===== config.mk =====
export PLATFORM = asap7
export DESIGN_NAME = pool2d_stream
export DESIGN_NICKNAME = d
export VERILOG_FILES = /design/src/rtl/pool2d_stream.sv
export SDC_FILE = /design/constraint.sdc
export NUM_CORES = 1
export LEC_CHECK = 0
export ABC_AREA = 1
export BUFFER_PORTS_ARGS = -buffer_cell BUFx3_ASAP7_75t_R
export CORE_UTILIZATION = 50
export CORNER = TC
export CTS_CLUSTER_SIZE = 28
export DETAILED_ROUTE_END_ITERATION = 8
export GPL_TIMING_DRIVEN = 0
export PLACE_DENSITY = 0.73
export SLEW_MARGIN = 0
export SYNTH_ARGS = -nofsm -noshare
export SYNTH_HDL_FRONTEND = slang
export SYNTH_SLANG_ARGS = --single-unit

===== constraint.sdc =====
# times in ps, capacitances in fF
create_clock -name clk -period 880 [get_ports clk]
set_clock_uncertainty 20 [all_clocks]
set_input_delay 132 -clock clk [delete_from_list [all_inputs] [get_ports clk]]
set_output_delay 132 -clock clk [all_outputs]
set_load 5 [all_outputs]

===== src/rtl/pool2d_stream.sv =====
// Streaming 2x2 / stride-2 pooling unit (MAX or AVG, chosen per frame).
// Pixels arrive plane by plane in raster order; each odd-row/odd-col beat
// completes a window and loads the single-entry output register.
module pool2d_stream #(
    parameter int DATA_W   = 32,
    parameter int IMG_W    = 28,
    parameter int IMG_H    = 28,
    parameter int CHANNELS = 16,
    parameter int CH_W     = (CHANNELS > 1) ? $clog2(CHANNELS) : 1
) (
    input  logic                     clk,
    input  logic                     reset,
    input  logic                     start,
    input  logic                     mode,
    output logic                     busy,
    output logic                     done,
    input  logic                     in_valid,
    output logic                     in_ready,
    input  logic signed [DATA_W-1:0] in_data,
    output logic                     out_valid,
    input  logic                     out_ready,
    output logic signed [DATA_W-1:0] out_data,
    output logic [CH_W-1:0]          out_ch,
    output logic                     out_last
);

    // Column counter is at least 2 bits so col[COL_W-1:1] is always a legal slice.
    localparam int COL_W = ($clog2(IMG_W) < 2) ? 2 : $clog2(IMG_W);
    localparam int ROW_W = ($clog2(IMG_H) < 1) ? 1 : $clog2(IMG_H);
    localparam int LB_N  = IMG_W / 2;

    localparam logic [1:0] S_IDLE  = 2'd0;
    localparam logic [1:0] S_RUN   = 2'd1;
    localparam logic [1:0] S_DRAIN = 2'd2;
    localparam logic [1:0] S_DONE  = 2'd3;

    logic [1:0]       state;
    logic             mode_q;
    logic [COL_W-1:0] col;
    logic [ROW_W-1:0] row;
    logic [CH_W-1:0]  ch;

    logic signed [DATA_W-1:0] h_reg;
    logic signed [DATA_W+1:0] linebuf [LB_N];

    logic                     accept, load;
    logic                     col_last, row_last, ch_last, frame_last;
    logic [COL_W-2:0]         lb_idx;
    logic signed [DATA_W:0]   h_ext, x_ext, pair;
    logic signed [DATA_W+1:0] pair_w, lb_q, vsum, vmax;
    logic signed [DATA_W-1:0] result;

    assign busy     = (state != S_IDLE);
    assign done     = (state == S_DONE);
    assign in_ready = (state == S_RUN) && (!out_valid || out_ready);
    assign accept   = in_valid && in_ready;

    assign col_last   = (col == COL_W'(IMG_W - 1));
    assign row_last   = (row == ROW_W'(IMG_H - 1));
    assign ch_last    = (ch == CH_W'(CHANNELS - 1));
    assign frame_last = col_last && row_last && ch_last;

    // A window completes on the odd column of an odd row.
    assign load   = accept && col[0] && row[0];
    assign lb_idx = col[COL_W-1:1];

    // Horizontal pair, then vertical combine against the stored upper pair.
    always_comb begin
        h_ext  = {h_reg[DATA_W-1], h_reg};
        x_ext  = {in_data[DATA_W-1], in_data};
        pair   = mode_q ? (h_ext + x_ext) : ((x_ext > h_ext) ? x_ext : h_ext);
        pair_w = {pair[DATA_W], pair};
        lb_q   = linebuf[lb_idx];
        vsum   = lb_q + pair_w;
        vmax   = (pair_w > lb_q) ? pair_w : lb_q;
        // Average of four DATA_W values always fits back into DATA_W bits.
        result = mode_q ? DATA_W'(vsum >>> 2) : DATA_W'(vmax);
    end

    // Frame FSM, mode latch and raster counters.
    always_ff @(posedge clk or posedge reset) begin
        if (reset) begin
            state  <= S_IDLE;
            mode_q <= 1'b0;
            col    <= '0;
            row    <= '0;
            ch     <= '0;
        end else begin
            case (state)
                S_IDLE: begin
                    if (start) begin
                        state  <= S_RUN;
                        mode_q <= mode;
                        col    <= '0;
                        row    <= '0;
                        ch     <= '0;
                    end
                end
                S_RUN: begin
                    if (accept) begin
                        if (col_last) begin
                            col <= '0;
                            if (row_last) begin
                                row <= '0;
                                ch  <= ch_last ? '0 : ch + CH_W'(1);
                            end else begin
                                row <= row + ROW_W'(1);
                            end
                        end else begin
                            col <= col + COL_W'(1);
                        end
                        if (frame_last) state <= S_DRAIN;
                    end
                end
                S_DRAIN: begin
                    if (!out_valid || out_ready) state <= S_DONE;
                end
                default: state <= S_IDLE;
            endcase
        end
    end

    // Output register: reload wins over handshake clear so back-to-back has no bubble.
    always_ff @(posedge clk or posedge reset) begin
        if (reset) begin
            out_valid <= 1'b0;
            out_data  <= '0;
            out_ch    <= '0;
            out_last  <= 1'b0;
        end else if (load) begin
            out_valid <= 1'b1;
            out_data  <= result;
            out_ch    <= ch;
            out_last  <= row_last && col_last;
        end else if (out_valid && out_ready) begin
            out_valid <= 1'b0;
            out_data  <= '0;
            out_ch    <= '0;
            out_last  <= 1'b0;
        end
    end

    // Pixel holding register and line buffer; contents are don't-care after reset.
    always_ff @(posedge clk) begin
        if (accept && !col[0]) h_reg <= in_data;
        if (accept && col[0] && !row[0]) linebuf[lb_idx] <= pair_w;
    end

endmodule


==> out/metrics.cfg, run 1 <==
[run_status]
status = finished clean

[grt]
globalRoute.totalOverflow = 0
first_global_vias = 31940
grt_start_max_net_pins = 32
grt_resource_usage_total = 0.1432
grt_pass1_wl_mm = 19.66

[critical_path]
worst-path-max-fanout = 10
crit_path_start_kind = flip-flop
cpMostUsedCell = NAND2x1
cp_slowest_cell = DFFHQNx1
crit_required_ps = 956
type_of_element_capturing_the_critical_path = flip-flop
worst_ep_arrival_time_ps = 926
crit_path_max_incr_delay_ps = 49
worst-setup-path-type = reg2reg
ff_to_ff_setup_slack_ps = 31

[cells_and_area]
largest_register_ff_count = 462
antenna_cells_inserted = 0
areaGrowthSynthToFinish_pct = 6.327
num-nets-final = 4448
final_common_cell = NOR2x1
drive_above_1_share = 0.1676
share_of_the_core_filled_with_cells_in_the_final_layout = 0.5362
layout.cells.most_common_list = 714 x NOR2x1, 621 x INVx1, 614 x AO21x1

[floorplan]
dieArea_sq_um = 1123
core_sq_um = 984.3
floorplan.die.width_um = 33.51
die-height_um = 33.51
initial_utilization = 0.5043
placement_rows = 116
pin_count = 79

[synth]
yosys.area.top_type_share = 0.2902
ys.warnings.count = 1
async_reset_ff_frac = 0.1002
yosys_register_bits = 549
synthesis.area_sq_um = 496.3
yosys.cell_types.count = 42
syn-mean-instance-area_sq_um = 0.1168
synthFlopType = DFFHQNx1
synth-seq-area-share = 0.3322
synth_top_cell_by_area = DFFHQNx1
syn_inst = 4250
synth.top_cells.by_area = DFFHQNx1 29%, NOR2x1 13%, AO21x1 11%, AOI21x1 7.1%, INVx1 5.5%

[timing]
min_clock_period_post_route_ps = 849.3
fmaxAchievable_ghz = 1.177
timing.final.hold_violations = 0
worst_slew_pin_slew_ps = 140.7
min_period_over_period = 0.9652
rsz0062_at_grt = false
fin_hold_ws_ps = 18.32
final-max-slew-violation-count = 0
headroom_to_the_max_slew_limit = 0.5604
final-setup-viol-count = 0

[worst_hold_path]
timing.hold.worst.class = in2reg

[detailed_routing]
detailroute.via_count = 37680
drcViolationCount = 0
post_drt_wl_per_cell_um = 2.903
avgViaCountPerCell = 7.987
wl_mm = 13.69
drt_iter0_markers = 696
first_pass_iters = 4
ant_nets = 0

[job]
drv_cap = 0

[clocking]
cts_tree = built
cts-root-buf = BUFx8
tritoncts.num_buffers = 31
cts-hold-fix-buffers = 0
max-clock-path-buffers = 3
clock_tree.htree_level_count = 1
reg_clk_slew_reported_paths_ps = 18
worstSkewPairLatency_ps = 115
clock_sinks = 549

[place]
hpwl_mm = 10.51
buffer_ports.inserted = 69
place_congestion = 0.6532

[per-stage QoR]
step	instances	setup TNS, ps	area, sq um	setup WS, ps
floorplan	4304	0	498.7	49.40
finish	4718	0	527.8	30.65
detailed placement	4665	-1293	513.6	-51.24
global route	4718	0	527.8	9.113
global placement	4664	-1149	513.2	-46.05
CTS	4718	0	527.7	26.42
[cell type report]
cell class	count	area (sq um)
fill	5348	456.6
multi-input combinational	2817	284.0
sequential	549	164.9
inverter	626	27.45
buffer	257	20.02
clock buffer	44	11.43
tap	291	8.486
timing repair buffer	70	6.357
clock inverter	9	2.654
tie	55	2.406
[synth_stat cells, types with 3 or more instances]
library cell / n
AND2x2: 104
BUFx3: 19
OA22x2: 12
BUFx6f: 9
OR4x1: 13
OA211x2: 24
INVx1: 622
XOR2x2: 65
OAI22x1: 46
BUFx4f: 3
AOI211x1: 8
OA21x2: 90
DFFHQNx1: 494
OAI21x1: 205
MAJx2: 13
NAND3x1: 19
AOI221x1: 8
BUFx2: 225
OR3x1: 45
XNOR2x2: 28
FAx1: 3
INVx2: 4
DFFASRHQNx1: 55
AO21x1: 614
NOR3x1: 19
OR2x2: 7
AO22x1: 53
NAND2x1: 279
NOR2x1: 715
NOR2x2: 4
NAND2x2: 8
AND3x1: 92
AND4x1: 7
AOI21x1: 301
AO221x1: 23
AOI22x1: 6
[critical path: cells and delay by family (launching register included)]
kind / cells / cell delay [ps]
AND/OR/NAND/NOR: 11 / 241
adder cells (fa/ha/maj): 1 / 43
buffers and inverters: 5 / 139
flip-flops: 1 / 49
XOR/XNOR: 1 / 46
AO/OA/AOI/OAI: 11 / 281
[layer usage]
layer  vias to the layer above  share of wire  track usage  wire (um)
M3                        2742           0.48       0.2916       6563
M1                       13980              -            -          -
M5                           4          0.019      0.02040        267
M2                       20780           0.37       0.3502       5009
M7                           -              0            0          0
M4                         185           0.14      0.03409       1850
M6                           0        0.00029            0          4
[path summary, 6_finish.rpt]
| path | from | end | depth (start not counted) |
|---|---|---|---|
| min in group asynchronous | reset | out_data[25]$_DFFE_PP0P_ | 2 |
| max in group asynchronous | reset | col[2]$_DFFE_PP0P_ | 3 |
| max | h_reg[6]$_DFFE_PP_ | out_data[2]$_DFFE_PP0P_ | 29 |
| max reg2reg | h_reg[6]$_DFFE_PP_ | out_data[2]$_DFFE_PP0P_ | 29 |
| min reg2reg | out_data[5]$_DFFE_PP0P_ | out_data[5]$_DFFE_PP0P_ | 1 |
| min | mode | mode_q$_DFFE_PP0P_ | 2 |
[cell families after synthesis]
family	count (synthesis)	synth area share
buf+inv	883	0.09556
compound gates	1391	0.2972
other cells	1	0.00008812
fa+ha+maj	16	0.004671
simple gates	1315	0.2395
flops	549	0.3322
xor+xnor	95	0.03076
[what timing repair did]
action / in CTS / in global routing
gates resized for setup: 0 / 3
setup endpoints to repair: 0 / 10
setup buffers: 0 / 0
Power of run 1 is left out: the tool's default activity adds up to more than one toggle a clock period on the data nets, which glitch-free logic cannot reach.
==> run 2, diff against run 1 <==
--- a/config.mk
+++ b/config.mk
@@ -7,6 +7,7 @@
 export LEC_CHECK = 0
 export ABC_AREA = 1
 export BUFFER_PORTS_ARGS = -buffer_cell BUFx3_ASAP7_75t_R
+export CORE_ASPECT_RATIO = 0.9
 export CORE_UTILIZATION = 50
 export CORNER = TC
 export CTS_CLUSTER_SIZE = 28
==> run 2 against run 1 <==
Compared with the run above: non-clock buffer count rose by 4; register-to-register slack got worse by 17 ps; first-iteration DRC count increased by 2.3%; global-route usage rose by 0.054 points.
==> out/metrics.cfg, run 2 (synthesis results as in run 1) <==
[run_status]
status = finished clean

[cells_and_area]
largest_register_ff_count = 462  ; unchanged
num-nets-final = 4451  ; +0.067%
final_area_sq_um = 526.9  ; -0.16%
areaGrowthSynthToFinish_pct = 6.157
drive_above_1_share = 0.1685  ; +0.0009010
total_area_of_multi_input_combinational_cells_sq_um = 284.0  ; unchanged
antenna_cells_inserted = 0  ; unchanged
layout.cells.most_common_list = 714 x NOR2x1, 621 x INVx1, 614 x AO21x1
fillCellCount = 5359  ; +0.21%
sequential_cell_area_sq_um = 164.9  ; about the same
final_common_cell = NOR2x1

[grt]
globalRoute.totalOverflow = 0  ; unchanged
first_global_vias = 32230  ; +0.92%
grt_start_max_net_pins = 30  ; -6.3%
grt_resource_usage_total = 0.1438  ; +0.0005397
grt_pass1_wl_mm = 19.61  ; -0.27%

[timing]
headroom_to_the_max_slew_limit = 0.5147  ; -0.04576
fmaxAchievable_ghz = 1.154  ; -2.0%
timing.final.hold_violations = 0  ; unchanged
final-max-slew-violation-count = 0  ; unchanged
min_clock_period_post_route_ps = 866.8  ; +17.41 ps
fin_tns_setup_ps = 0  ; unchanged
rsz0062_at_grt = false
final-setup-viol-count = 0  ; unchanged
worst_slew_pin_slew_ps = 155.3  ; +14.64 ps
min_period_over_period = 0.9850  ; +0.01979

[critical_path]
worst-path-max-fanout = 10  ; unchanged
cp_slowest_cell = DFFASRHQNx1
worst_ep_arrival_time_ps = 926  ; about the same
ff_to_ff_setup_slack_ps = 13  ; -17 ps
type_of_element_capturing_the_critical_path = flip-flop
crit_path_cell_trace = BUFx2, NOR2x1, INVx1, BUFx2, BUFx2, OA211x2, OR4x1, XOR2x2, NAND2x1, NOR2x1, AND2x2, INVx1, NOR2x1, OAI21x1, AOI21x1, AOI221x1, FAx1, AND2x2, AOI21x1, OAI21x1
crit_required_ps = 940  ; -17 ps
worst-setup-path-type = reg2reg
crit_path_max_incr_delay_ps = 75  ; +26 ps
crit_path_start_kind = flip-flop

[place]
hpwl_mm = 10.59  ; +0.75%
dpl-instance-area_sq_um = 513.1  ; about the same
place_congestion = 0.6513  ; -0.29%
buffer_ports.inserted = 69  ; unchanged

[detailed_routing]
ant_nets = 0  ; unchanged
avgViaCountPerCell = 8.063  ; +0.95%
wl_mm = 13.71  ; +0.12%
drcViolationCount = 0  ; unchanged
detailroute.via_count = 37970  ; +0.76%
first_pass_iters = 4  ; unchanged
drt_iter0_markers = 712  ; +2.3%
post_drt_wl_per_cell_um = 2.911  ; +0.31%

[floorplan]
pin_count = 79  ; unchanged
core_sq_um = 984.7  ; about the same
dieArea_sq_um = 1123  ; about the same
die-height_um = 31.89  ; -4.8%
placement_rows = 110  ; -5.2%
initial_utilization = 0.5040  ; about the same
floorplan.die.width_um = 35.21  ; +5.1%

[clocking]
max-clock-path-buffers = 3  ; unchanged
tritoncts.num_buffers = 30  ; -3.2%
cts-root-buf = BUFx8
worstSkewPairLatency_ps = 110  ; -5 ps
reg_clk_slew_reported_paths_ps = 20  ; +2 ps
clock_tree.htree_level_count = 1  ; unchanged
clock_sinks = 549  ; unchanged
cts_tree = built

[worst_hold_path]
timing.hold.worst.class = in2reg

[job]
drv_cap = 0  ; unchanged

-- run 2: cell count changes in the layout (fill, tap and decap cells not counted), moves of 2 or more --
cell / previous run / this run
BUFx6f: 9 / 11
INVx3: 0 / 4
INVx6: 2 / 4
BUFx3: 87 / 90
CKINVDCx5p33: 4 / 1
BUFx4f: 11 / 7
-- run 2: critical path: cells and delay by family, from the launching register on --
family | cells | cell delay [ps]
compound gates | 6 | 163
simple gates | 7 | 207
flops | 1 | 75
fa+ha+maj | 1 | 54
xor+xnor | 1 | 43
buf+inv | 5 | 245
-- run 2: worst paths after layout --
check / start / cells after the start / to
setup / recovery: col[2]$_DFFE_PP0P_ / 20 / out_data[30]$_DFFE_PP0P_
max in group asynchronous: reset / 3 / out_data[26]$_DFFE_PP0P_
hold / removal: mode / 2 / mode_q$_DFFE_PP0P_
setup reg to reg: col[2]$_DFFE_PP0P_ / 20 / out_data[30]$_DFFE_PP0P_
hold reg to reg: out_data[5]$_DFFE_PP0P_ / 1 / out_data[5]$_DFFE_PP0P_
min in group asynchronous: reset / 2 / out_data[10]$_DFFE_PP0P_
-- run 2: metal layers --
layer  vias to the layer above  wire, um  GRT usage
M1                       13990         -          -
M2                       20870      5193     0.3689
M3                        2913      6075     0.2699
M4                         201      2156    0.04464
M5                           2       281    0.02043
M6                           0         3          0
M7                           -         0          0
-- run 2: through the flow --
stage / hold slack, ps / setup WS, ps / instances / util
after detailed placement: 37.29 / -76.53 / 4650 / 0.5211
after global routing: 17.34 / 0.2821 / 4709 / 0.5351
final: 22.94 / 13.24 / 4709 / 0.5351
after CTS: 16.46 / 13.64 / 4705 / 0.5346
after global placement: 36.74 / -75.04 / 4649 / 0.5207
after floorplan: 34.65 / 49.40 / 4304 / -
-- run 2: repair_timing --
item	4_1_cts	5_1_grt
resized for setup	1	7
gates cloned	0	0
setup endpoints to repair	1	32
setup buffers	0	4
hold buffers	0	0
-- run 2: layout make-up --
type	instances	area share
inverters	626	0.05213
tie cells	55	0.004566
well taps	276	0.01527
multi-input cells	2817	0.5391
flip-flops and latches	549	0.3130
plain buffers	257	0.03816
clock inverters	12	0.002961
repair buffers	74	0.01273
clock buffers	43	0.02216
Power of run 2 is left out for the same reason.
==> run 3, diff against run 2 <==
--- a/config.mk
+++ b/config.mk
@@ -5,7 +5,6 @@
 export SDC_FILE = /design/constraint.sdc
 export NUM_CORES = 1
 export LEC_CHECK = 0
-export ABC_AREA = 1
 export BUFFER_PORTS_ARGS = -buffer_cell BUFx3_ASAP7_75t_R
 export CORE_ASPECT_RATIO = 0.9
 export CORE_UTILIZATION = 50
==> run 3 against run 2 <==
Compared with the run above: routed wire length rose by 22%; final cell count fell by 3.1%; sequential share of layout area fell by 0.32 points; hold slack got worse by 13 ps; final area rose by 1.0%; clock-buffer cell count rose by 1; largest cell class unchanged; highest routed layer unchanged.
==> out/metrics.cfg, run 3 <==
[pwr]
p_leak_nw = 439.5
irDropWorstVdd_mv = 4.546
power_density_nw_per_um2 = 12370

[clocking]
worstSkewPairLatency_ps = 116  ; +6 ps
tritoncts.num_buffers = 31  ; +3.3%
clock_sinks = 549  ; unchanged
cts_tree = built
cts-root-buf = BUFx8
clock_tree.htree_level_count = 1  ; unchanged
cts-hold-fix-buffers = 0  ; unchanged
max-clock-path-buffers = 3  ; unchanged
reg_clk_slew_reported_paths_ps = 18  ; -2 ps

[synth]
syn-mean-instance-area_sq_um = 0.1217  ; +4.2%
synth_top_cell_by_area = DFFHQNx1
synth.top_cells.by_area = DFFHQNx1 29%, AO21x1 12%, NOR2x1 7.6%, NAND2x1 4.8%, BUFx2 4.3%
syn_inst = 4110  ; -3.3%
post-synth-top-count-cell = AO21x1
async_reset_ff_frac = 0.1002  ; unchanged
synth-seq-area-share = 0.3297  ; -0.002576
yosys.area.top_type_share = 0.2880  ; -0.002250
yosys.cell_types.count = 53  ; +26%
synthesis.area_sq_um = 500.2  ; +0.78%
synthFlopType = DFFHQNx1
ys_top_cells_by_count = 694 x AO21x1, 494 x DFFHQNx1, 437 x NOR2x1
yosys_register_bits = 549  ; unchanged
ys.warnings.count = 1  ; unchanged

[detailed_routing]
avgViaCountPerCell = 9.103  ; +13%
first_pass_iters = 5  ; +1
ant_nets = 0  ; unchanged
dr_wl_m3_mm = 7.405  ; +22%
drt_iter0_markers = 1152  ; +62%
wl_mm = 16.74  ; +22%
drcViolationCount = 0  ; unchanged
post_drt_wl_per_cell_um = 3.667  ; +26%
m4_wirelength_mm = 3.286  ; +52%
maxUsedRoutingLayer = M6
detailroute.via_count = 41550  ; +9.4%
sum_of_routed_wire_segments_on_m2_mm = 5.458  ; +5.1%

[worst_hold_path]
timing.hold.worst.class = in2async

[cells_and_area]
final_area_sq_um = 532.4  ; +1.0%
largest_register_ff_count = 462  ; unchanged
areaGrowthSynthToFinish_pct = 6.439
antenna_cells_inserted = 0  ; unchanged
layout.cells.most_common_list = 692 x AO21x1, 494 x DFFHQNx1, 437 x NOR2x1
final_common_cell = AO21x1
num-nets-final = 4305  ; -3.3%
final_cells = 4565  ; -3.1%
drive_above_1_share = 0.3152  ; +0.1467
fillCellCount = 5165  ; -3.6%

[timing]
final-setup-viol-count = 0  ; unchanged
min_period_over_period = 0.9857  ; about the same
rsz0062_at_grt = false
worst_slew_pin_slew_ps = 178.7  ; +23.44 ps
min_clock_period_post_route_ps = 867.5  ; +0.6932 ps
final-max-slew-violation-count = 0  ; unchanged
fmaxAchievable_ghz = 1.153  ; about the same
headroom_to_the_max_slew_limit = 0.4414  ; -0.07325
timing.final.hold_violations = 0  ; unchanged

[place]
dpl-instance-area_sq_um = 516.5  ; +0.66%
place_congestion = 0.6765  ; +3.9%
dpl.cell_count = 4503  ; -3.2%
hpwl_mm = 12.20  ; +15%
buffer_ports.inserted = 61  ; -12%

[floorplan]
floorplan.die.width_um = 35.34  ; +0.37%
core_sq_um = 987.9  ; +0.33%
dieArea_sq_um = 1131  ; +0.73%
pin_count = 79  ; unchanged
die-height_um = 32.01  ; +0.36%
initial_utilization = 0.5063  ; +0.002289
placement_rows = 110  ; unchanged

[critical_path]
crit_path_start_kind = flip-flop
type_of_element_capturing_the_critical_path = flip-flop
worst-setup-path-type = reg2reg
crit_required_ps = 964  ; +24 ps
worst-path-max-fanout = 10  ; unchanged
worst_ep_arrival_time_ps = 951  ; +25 ps

[job]
drv_cap = 0  ; unchanged

[grt]
first_global_vias = 33700  ; +4.5%
grt_start_max_net_pins = 26  ; -13%
grt_pass1_wl_mm = 22.79  ; +16%
globalRoute.totalOverflow = 0  ; unchanged
grt_resource_usage_total = 0.1691  ; +0.02530

[run_status]
status = finished clean

run 3: cells by family after synthesis:
kind of cell	after synthesis	synth area share
DFF	549	0.3297
other	1	0.00008744
and+or+nand+nor	1368	0.2468
xor gates and xnor gates	118	0.03807
AOI/OAI and AO/OA	1340	0.2869
adders and majority gates	57	0.01539
buffers and inverters	677	0.08316
run 3: cell type report:
type                       count  area (sq um)  area share
sequential                   549         164.9      0.3097
inverter                     332         14.58     0.02738
timing repair buffer          68         6.299     0.01183
clock buffer                  44         12.52     0.02352
tap                          276         8.048     0.01512
multi-input combinational   2883         293.7      0.5517
tie                           55         2.406    0.004518
clock inverter                14         2.449    0.004600
buffer                       344         27.50     0.05165
run 3: critical path: stages (launching register included):
cell	delay (ps)
DFFASRHQNx1	75
BUFx3	35
BUFx3	35
BUFx3	38
BUFx3	38
BUFx3	38
BUFx3	42
BUFx3	46
AND2x2	26
AO21x1	18
AOI22x1	15
NAND3x1	43
XNOR2x2	59
NOR3x1	14
AND5x1	54
NAND2x1	13
OR5x1	47
MAJx2	36
BUFx6f	27
BUFx12f	23
AND3x1	19
AO21x1	24
AO222x2	41
run 3: timing repair:
item                                    4_1_cts  5_1_grt
endpoints found under the setup margin       27       27
resized for setup                            20       17
pin swaps                                     0        2
endpoints found under the hold margin         0        0
setup buffers                                 0        5
run 3: final timing paths:
kind                            slack (ps)                  from                  endpoint  cells after the start
worst max register to register          13    col[1]$_DFFE_PP0P_  out_data[17]$_DFFE_PP0P_                     22
worst min-delay path                    10                 reset        row[3]$_DFFE_PP0P_                      2
max in group asynchronous              728                 reset  out_data[13]$_DFFE_PP0P_                      4
worst min register to register          37  out_last$_DFFE_PP0P_      out_last$_DFFE_PP0P_                      1
worst max-delay path                    13    col[1]$_DFFE_PP0P_  out_data[17]$_DFFE_PP0P_                     22
min in group clk                        16                  mode        mode_q$_DFFE_PP0P_                      2
run 3: metal layers:
metal / vias to the layer above / track usage
M5: 24 / 0.03219
M7: - / 0
M6: 0 / 0.001519
M3: 4314 / 0.3180
M2: 22520 / 0.4008
M4: 405 / 0.07821
M1: 14290 / -
run 3: per-stage QoR:
stage	total power [mW]	utilization	setup TNS, ps	setup slack [ps]	hold WS, ps
3_3_place_gp	5.848	0.5223	-1744	-67.75	37.56
6_report	6.584	0.5389	0	12.55	10.41
4_1_cts	6.465	0.5382	0	2.429	2.300
2_1_floorplan	5.144	-	0	28.13	35.17
3_5_place_dp	5.871	0.5228	-1829	-70.37	37.79
5_1_grt	6.706	0.5389	0	1.872	6.987
run 3: power by group:
group	switching, mW	internal, mW	leakage (nW)	total (mW)
clock	0.292	0.315	21.8	0.607
sequential	0.228	1.32	120	1.54
combinational	2.38	2.05	298	4.43
Note: power is estimated with default switching activity, not from simulation.
